### config.mk
export PLATFORM = ihp-sg13g2
export DESIGN_NAME = banner_scroller
export DESIGN_NICKNAME = d
export VERILOG_FILES = /design/src/rtl/banner_pkg.sv /design/src/rtl/banner_tick_gen.sv /design/src/rtl/banner_scroller.sv
export SDC_FILE = /design/constraint.sdc
export NUM_CORES = 2
export LEC_CHECK = 0
export ABC_AREA = 1
export BUFFER_PORTS_ARGS = -buffer_cell sg13g2_buf_2
export CAP_MARGIN = 25
export CELL_PAD_IN_SITES_DETAIL_PLACEMENT = 2
export CELL_PAD_IN_SITES_GLOBAL_PLACEMENT = 2
export CORE_AREA = 18 18 648 651
export CTS_CLUSTER_DIAMETER = 100
export DETAILED_ROUTE_END_ITERATION = 12
export DIE_AREA = 0 0 666 669
export PLACE_DENSITY_LB_ADDON = 0.05
export SLEW_MARGIN = 20
export SYNTH_ARGS = -nofsm -noshare
export SYNTH_HDL_FRONTEND = slang
export SYNTH_HIERARCHICAL = 1
export SYNTH_SLANG_ARGS = --single-unit
### constraint.sdc
create_clock -name clk -period 1.9 [get_ports clk]
set_clock_uncertainty 0.1 [all_clocks]
set_input_delay 0.19 -clock clk [delete_from_list [all_inputs] [get_ports clk]]
set_output_delay 0.19 -clock clk [all_outputs]
set_load 0.005 [all_outputs]
### src/rtl/banner_pkg.sv
// banner_pkg: banner geometry, scroller FSM states and column type
// shared by the banner scroller and its timer.
package banner_pkg;

  localparam int BANNER_LEN  = 129;
  localparam int BANNER_LAST = 128;
  localparam int BANNER_ROWS = 57;

  typedef enum logic [1:0] {
    S_IDLE,
    S_FETCH,
    S_DRAIN,
    S_SWAP
  } scroll_state_t;

  typedef logic [BANNER_ROWS-1:0] banner_col_t;

  // base + inc modulo the banner length; inc never exceeds one lap
  function automatic logic [7:0] wrap_add(
    input logic [7:0] base,
    input logic [8:0] inc
  );
    logic [8:0] s;
    s = {1'b0, base} + inc;
    if (s >= 9'(BANNER_LEN)) s = s - 9'(BANNER_LEN);
    return s[7:0];
  endfunction

endpackage

### src/rtl/banner_tick_gen.sv
// banner_tick_gen: free-running scroll timer, frozen while en is low,
// with a one-cycle tick on terminal count.
module banner_tick_gen #(
  parameter int DIV = 4
) (
  input  logic clk,
  input  logic rst,
  input  logic en,
  output logic tick
);

  localparam int CW = (DIV > 1) ? $clog2(DIV) : 1;
  localparam logic [CW-1:0] LAST = CW'(DIV - 1);

  logic [CW-1:0] r_cnt;

  assign tick = en && (r_cnt == LAST);

  always_ff @(posedge clk) begin
    if (rst) begin
      r_cnt <= '0;
    end else if (en) begin
      r_cnt <= (r_cnt == LAST) ? '0 : r_cnt + 1'b1;
    end
  end

endmodule

### src/rtl/banner_scroller.sv
// banner_scroller: fetches a COLS-wide banner window from ROM into a
// back buffer and swaps it to the display-facing front buffer per step.
module banner_scroller
  import banner_pkg::*;
#(
  parameter int COLS       = 16,
  parameter int SCROLL_DIV = 5_000_000
) (
  input  logic                    clk,
  input  logic                    rst,
  input  logic                    en,
  output logic [7:0]              rom_address,
  input  banner_col_t             rom_data,
  input  logic [$clog2(COLS)-1:0] col_idx,
  output banner_col_t             col_data,
  output logic [7:0]              offset,
  output logic                    frame_swap,
  output logic                    busy
);

  localparam int IW = $clog2(COLS);
  localparam logic [IW-1:0] K_LAST = IW'(COLS - 1);

  scroll_state_t r_state;
  logic [IW-1:0] r_k;
  logic [7:0]    r_offset;
  logic [7:0]    r_addr_hold;
  logic          r_pending;
  logic          r_swap;
  banner_col_t   r_back  [COLS];
  banner_col_t   r_front [COLS];

  logic       w_tick;
  logic       w_service;
  logic [7:0] w_addr;

  banner_tick_gen #(
    .DIV(SCROLL_DIV)
  ) u_tick (
    .clk (clk),
    .rst (rst),
    .en  (en),
    .tick(w_tick)
  );

  assign w_addr    = wrap_add(r_offset, 9'(r_k));
  assign w_service = (r_state == S_IDLE) && r_pending;

  assign rom_address = (r_state == S_FETCH) ? w_addr : r_addr_hold;
  assign offset      = r_offset;
  assign frame_swap  = r_swap;
  assign busy        = !rst && (r_state != S_IDLE);

  always_comb begin
    col_data = '0;
    if ({1'b0, col_idx} < (IW+1)'(COLS)) begin
      col_data = r_front[col_idx];
    end
  end

  // ROM data lags its address by a cycle, so capture trails issue by one
  always_ff @(posedge clk) begin
    if (rst) begin
      r_state     <= S_FETCH;
      r_k         <= '0;
      r_offset    <= '0;
      r_addr_hold <= '0;
      r_pending   <= 1'b0;
      r_swap      <= 1'b0;
      for (int i = 0; i < COLS; i++) begin
        r_front[i] <= '0;
      end
    end else begin
      r_swap    <= 1'b0;
      r_pending <= w_tick || (r_pending && !w_service);
      unique case (r_state)
        S_IDLE: begin
          if (r_pending) begin
            r_offset <= (r_offset == 8'(BANNER_LAST)) ?
                        '0 : r_offset + 8'd1;
            r_k      <= '0;
            r_state  <= S_FETCH;
          end
        end
        S_FETCH: begin
          r_addr_hold <= w_addr;
          if (r_k != '0) begin
            r_back[r_k - 1'b1] <= rom_data;
          end
          r_k <= r_k + 1'b1;
          if (r_k == K_LAST) begin
            r_state <= S_DRAIN;
          end
        end
        S_DRAIN: begin
          r_back[COLS-1] <= rom_data;
          r_state        <= S_SWAP;
        end
        S_SWAP: begin
          r_front <= r_back;
          r_swap  <= 1'b1;
          r_state <= S_IDLE;
        end
        default: r_state <= S_IDLE;
      endcase
    end
  end

endmodule

# After elaboration in Yosys (flattened, before gate mapping)
# Index checks and enable logic that the tools add are counted.
[word_totals] regBits=1871 in_bits=64 output_inout_bits=75 wordCells=97
[op_classes] addsub=6 order_cmp=4 n_eq_ne=9 n_mux=18 bitwise_logic=3 n_reduce_logical=18
[ops] cell="bitwise mux 912 bit" count=1
[ops] cell="binary-select mux 57 bit (select 4 bit)" count=1
[ops] cell="demux 57 bit (select 4 bit)" count=1
[ops] cell="two-way mux 57 bit" count=4
[ops] cell="case mux 57 bit (2 select lines)" count=1
[ops] cell="two-way mux 8 bit" count=3
[ops] cell="adder 23 x 1 -> 23 bit (second input constant)" count=1
[ops] cell="== test 23 bit (second input constant)" count=1
[ops] cell="two-way mux 23 bit" count=1
[ops] cell=">= comparator 5 bit (second input constant)" count=2
[ops] cell="inverter 4 -> 5 bit" count=2
[ops] cell="adder 8 x 4 -> 9 bit" count=1
[ops] cell=">= comparator 9 x 8 -> 1 bit (second input constant)" count=1
[ops] cell="adder 8 x 1 -> 8 bit (second input constant)" count=1
[ops] cell="== test 8 bit (second input constant)" count=1
[ops] cell="case mux 2 bit (4 select lines)" count=1
[ops] cell="case mux 4 bit (2 select lines)" count=1
[ops] cell="subtractor 8 bit (second input constant)" count=1
[ops] cell="AND reduction 2 bit" count=3
[ops] cell="AND reduction 3 bit" count=2
[ops] cell="nonzero test 2 bit" count=3
[ops] cell="logical AND 1 bit" count=5
[ops] cell="less-than comparator 5 x 1 -> 1 bit (second input constant)" count=1
[ops] cell="adder 4 x 1 -> 4 bit (second input constant)" count=1
[ops] cell="other kinds (14)" count=18

# Longest topological paths before layout
[logic_depth] ltp_word=9 depth_mapped=21 depth_no_buf=18

# Hierarchy
# Netlist, hierarchy kept.
[by_module_without_submodules] mod="banner_scroller" instances=1 cells_each=8907 area_per_inst_um2=147821.3 seq_area_each_um2=90531.3
[by_module_without_submodules] mod="banner_tick_gen" instances=1 cells_each=139 area_per_inst_um2=2106.5 seq_area_each_um2=1126.7

# Worst setup path before layout
# Ideal clock, no wire load.
[synth_timing] path_type="reg-to-output" startpoint="register r_offset[0] (netlist: offset[0])" endpoint="output port rom_address[2]" t_arrival_ns=1.601 t_required_ns=1.610 path_slack_ns=0.009 stages_incl_launch_ff=21 n_path_buf=4 path_cell_list="dfrbpq_1 > buf_16 > nand2_2 > inv_2 > a21oi_2 > nand2_2 > nand3_1 > nand2_2 > nand3_1 > buf_4 > nor3_2 > nor2b_2 > nand3_1 > buf_4 > nand3_1 > buf_8 > nor2_2 > nand2_2 > nand2_2 > nand2_2 > nand2_1"
[synth_between] elab_chain_cells=4 word_cells_on_any_way=5 cone_classes="add/sub: 2; order compare: 1; mux: 2"
[synth_lines] element="from (decl)" line="banner_scroller.sv:26" rtl="logic [7:0] r_offset;"
[synth_lines] element="from (signal assigned)" line="banner_scroller.sv:79" rtl="r_offset <= (r_offset == 8'(BANNER_LAST)) ?"
[synth_lines] element="adder 8 x 4 -> 9 bit *" line="banner_pkg.sv:24" rtl="s = {1'b0, base} + inc;"
[synth_lines] element="subtractor 8 bit / >= comparator 9 x 8 -> 1 bit (equally long branches)" line="banner_pkg.sv:25" rtl="if (s >= 9'(BANNER_LEN)) s = s - 9'(BANNER_LEN);"
[synth_lines] element="two-way mux 8 bit *" line="banner_pkg.sv:25"
[synth_lines] element="two-way mux 8 bit *"
[synth_lines] element="to (decl)" line="banner_scroller.sv:12" rtl="output logic [7:0] rom_address,"
# Every way passes the cells marked *; elsewhere a longest branch is shown, timed or not.

# Worst setup path after layout
[layout_timing] startpoint="register r_k[0]" endpoint="register r_addr_hold[7]"
[layout_between] elab_chain_cells=4 word_cells_on_any_way=5 cone_classes="add/sub: 2; order compare: 1; mux: 2"
[layout_lines] element="from (decl)" line="banner_scroller.sv:25" rtl="logic [IW-1:0] r_k;"
[layout_lines] element="from (signal assigned)" line="banner_scroller.sv:90" rtl="r_k <= r_k + 1'b1;"
[layout_lines] element="adder 8 x 4 -> 9 bit *" line="banner_pkg.sv:24"
[layout_lines] element="subtractor 8 bit / >= comparator 9 x 8 -> 1 bit (equally long branches)" line="banner_pkg.sv:25"
[layout_lines] element="two-way mux 8 bit *" line="banner_pkg.sv:25"
[layout_lines] element="two-way mux 8 bit *"
[layout_lines] element="to (signal assigned)" line="banner_scroller.sv:86" rtl="r_addr_hold <= w_addr;"
[layout_lines] element="to (decl)" line="banner_scroller.sv:27" rtl="logic [7:0] r_addr_hold;"
# Marks and branches as above.
# A chain may end at the register's enable or synchronous reset.

==> impl_results.md <==
* Placer Congestion at 0.458
* Residual DRC count at 0
* Critical Path RT at 2140 ps
* Die area at 446000 um2
* Setup WS post-layout at -696 ps
* Tmin final at 2600 ps
* Count of pins over their slew limit at 0
* Fmax at 385 MHz
* Number of CTS-inserted buffers at 316
* Hold crit path type: input pin to register
* CTS root buf: buf_16
* Pins over their fanout limit at 2
* Sequential share of the synthesized area at 0.611
* CP endpoint kind: register
* Commonest cells after routing, fill and taps aside: o21ai_1, tiehi, dfrbpq_1
* Endpoints failing setup at 15
* CP max-delay cell: a221oi_1
* # Taps at 0
* CTS tree: done
* H-tree Lvls at 6
* 1st-iter DRT viols at 2743
* Tot GR Track Use at 0.111
* Metal4 wire len at 3.02 mm
* Wire length on Metal3 at 175 mm
* Post-DP HPWL at 297 mm
* Core Region at 398000 um2
* Rel. slew slack at 0.850
* Max-Cap Viols at 0
* Die extent in y at 669 um
* Largest net degree at the start of global routing at 17
* Area grow syn2layout at 26.6%
* Buffers on Ports at 138
* Worst Tran Pin Value at 377 ps
* Worst reg2reg setup slack at -700 ps
* Via-per-instance ratio at 5.60
* Cell count after synthesis at 9046
* Initial Util at 0.377
* Power Density at 594 nW/um2
* Cell row count at 167
* Number of global-route vias before repair at 75000
* CTS max path bufs at 4
* Drt first pass iters at 7
* Sum Neg Setup Slack at -5670 ps
* # fillers at 25400
* Wl on Metal2 at 214 mm
* Clock Sinks at 1871
* Failing checks: fanout limit, setup timing
* Synthesized area at 150000 um2
* Vias at 68200
* Hold Slack at 139 ps
* Footprint of the multi-input gates at 46400 um2
* Arrival time at the worst endpoint at 2830 ps
* Critical path class: register to register
* Initial antenna violation count at 6
* # IOs at 139
* Max rail drop VDD at 25.7 mV
* Unique masters post-synth at 32
* Register bit count reported by yosys at 1871
* First-pass GRT wire length at 582 mm
* Die width at 666 um
* WL per Instance at 32.1 um
* Cell mode on critical path: buf_1
* Yosys warns at 4
* RSZ-0062 raised after global routing: true
* Post-Syn Area per Cell at 16.6 um2
* Total wire length at 391 mm
* Final Cycle Share at 1.37
* Worst skew pair latency at 470 ps
* Share of cells above drive strength 1 at 0.0870
* CP peak stage delay at 210 ps
* Max FO, Critical Path at 4
* Global route overflow at 0
* Post-route ant nets at 0
* Startpoint Class: register
* Reg clk slew, reported paths at 20 ps
* Nets at 12200
* Most common cell after layout, fill and taps aside: o21ai_1
* Outcome: finished, violations left
* LEAKAGE at 13800 nW
* Hold Fails Final Rpt at 0
* Sequential standard cell area at 91700 um2
-- per-layer routing --
metal	up-vias	global-route usage	share of wire
Metal4	0	0.000276	0.0077
Metal3	425	0.182	0.45
Metal1	36000	-	-
Metal5	-	0	0
Metal2	31700	0.269	0.55
-- per-stage QoR --
step / power (mW) / worst slack (ps) / util / instances / instance area [um2]
2_1_floorplan: 69.8 / 9.42 / - / 10900 / 163000
3_3_place_gp: 73.2 / -105 / 0.434 / 11700 / 173000
3_5_place_dp: 73.9 / -133 / 0.434 / 11700 / 173000
4_1_cts: 113 / -661 / 0.476 / 12200 / 189000
5_1_grt: 116 / -922 / 0.478 / 12200 / 190000
6_report: 113 / -696 / 0.478 / 12200 / 190000
-- synth_stat cells (all sizes together) --
cell type | n | area (um2)
nor2b | 10 | 102
nor3 | 35 | 354
and2 | 28 | 254
a22oi | 39 | 423
nor2 | 76 | 606
tiehi | 2 | 14.5
xor2 | 3 | 43.5
xnor2 | 5 | 72.6
o21ai | 2182 | 19800
nand4 | 10 | 109
a21o | 1 | 12.7
a221oi | 1 | 14.5
nand2 | 1263 | 9240
nand2b | 4 | 41.7
inv | 1028 | 5610
dfrbpq | 1871 | 91700
nor4 | 5 | 54.4
nand3b | 1 | 12.7
nand3 | 362 | 3280
a21oi | 1313 | 11900
buf | 807 | 6290
-- timing repair --
| action | in CTS | in global routing |
|---|---|---|
| cloned | 0 | 0 |
| endpoints found under the hold margin | 357 | 0 |
| hold buffers | 56 | 0 |
| setup endpoints to repair | 78 | 432 |
| resized for setup | 24 | 75 |
| setup buffers | 30 | 27 |
| pin swaps | 13 | 30 |
-- sequential cells by signal, summed over array words and instances (netlist names) --
register,count
r_state,2
r_pending,1
r_addr_hold,8
offset,8
r_front,912
r_k,4
frame_swap,1
u_tick/r_cnt,23
r_back,912
-- where the power goes --
group | total, mW | switching [mW] | internal, mW
logic | 9.18 | 5.84 | 3.34
clock network | 38.9 | 13.0 | 25.9
registers | 64.6 | 2.27 | 62.3
-- final timing paths --
| kind | startpoint | to | cells after the start |
|---|---|---|---|
| worst max-delay path | r_k[0] | r_addr_hold[7] | 29 |
| worst max register to register | r_k[0] | r_addr_hold[7] | 29 |
| worst min-delay path | rom_data[34] | r_back[718] | 3 |
| worst min register to register | r_front[644] | r_front[644] | 2 |
-- worst max-delay path: cells and delay by family (launching register included) --
| family | cells | cell delay [ps] |
|---|---|---|
| AO/OA/AOI/OAI | 2 | 270 |
| buffers and inverters | 17 | 1220 |
| flip-flops | 1 | 190 |
| AND/OR/NAND/NOR | 10 | 690 |
-- cell families after synthesis --
kind of cell,after synthesis,synth area share
xor gates and xnor gates,8,0.000775
buffers and inverters,1835,0.0794
DFF,1871,0.611
AOI/OAI and AO/OA,3536,0.215
other,2,0.0000968
and+or+nand+nor,1794,0.0938
-- layout make-up --
type,instances,share of cell area
Sequential cell,1871,0.483
Inverter,1028,0.0296
Multi-Input combinational cell,5338,0.245
Antenna cell,1,0.0000287
Clock buffer,339,0.0809
Clock inverter,1,0.0000287
Timing Repair Buffer,1730,0.0906
Tie cell,1871,0.0715
No activity file was read; power rests on OpenSTA's default activity.
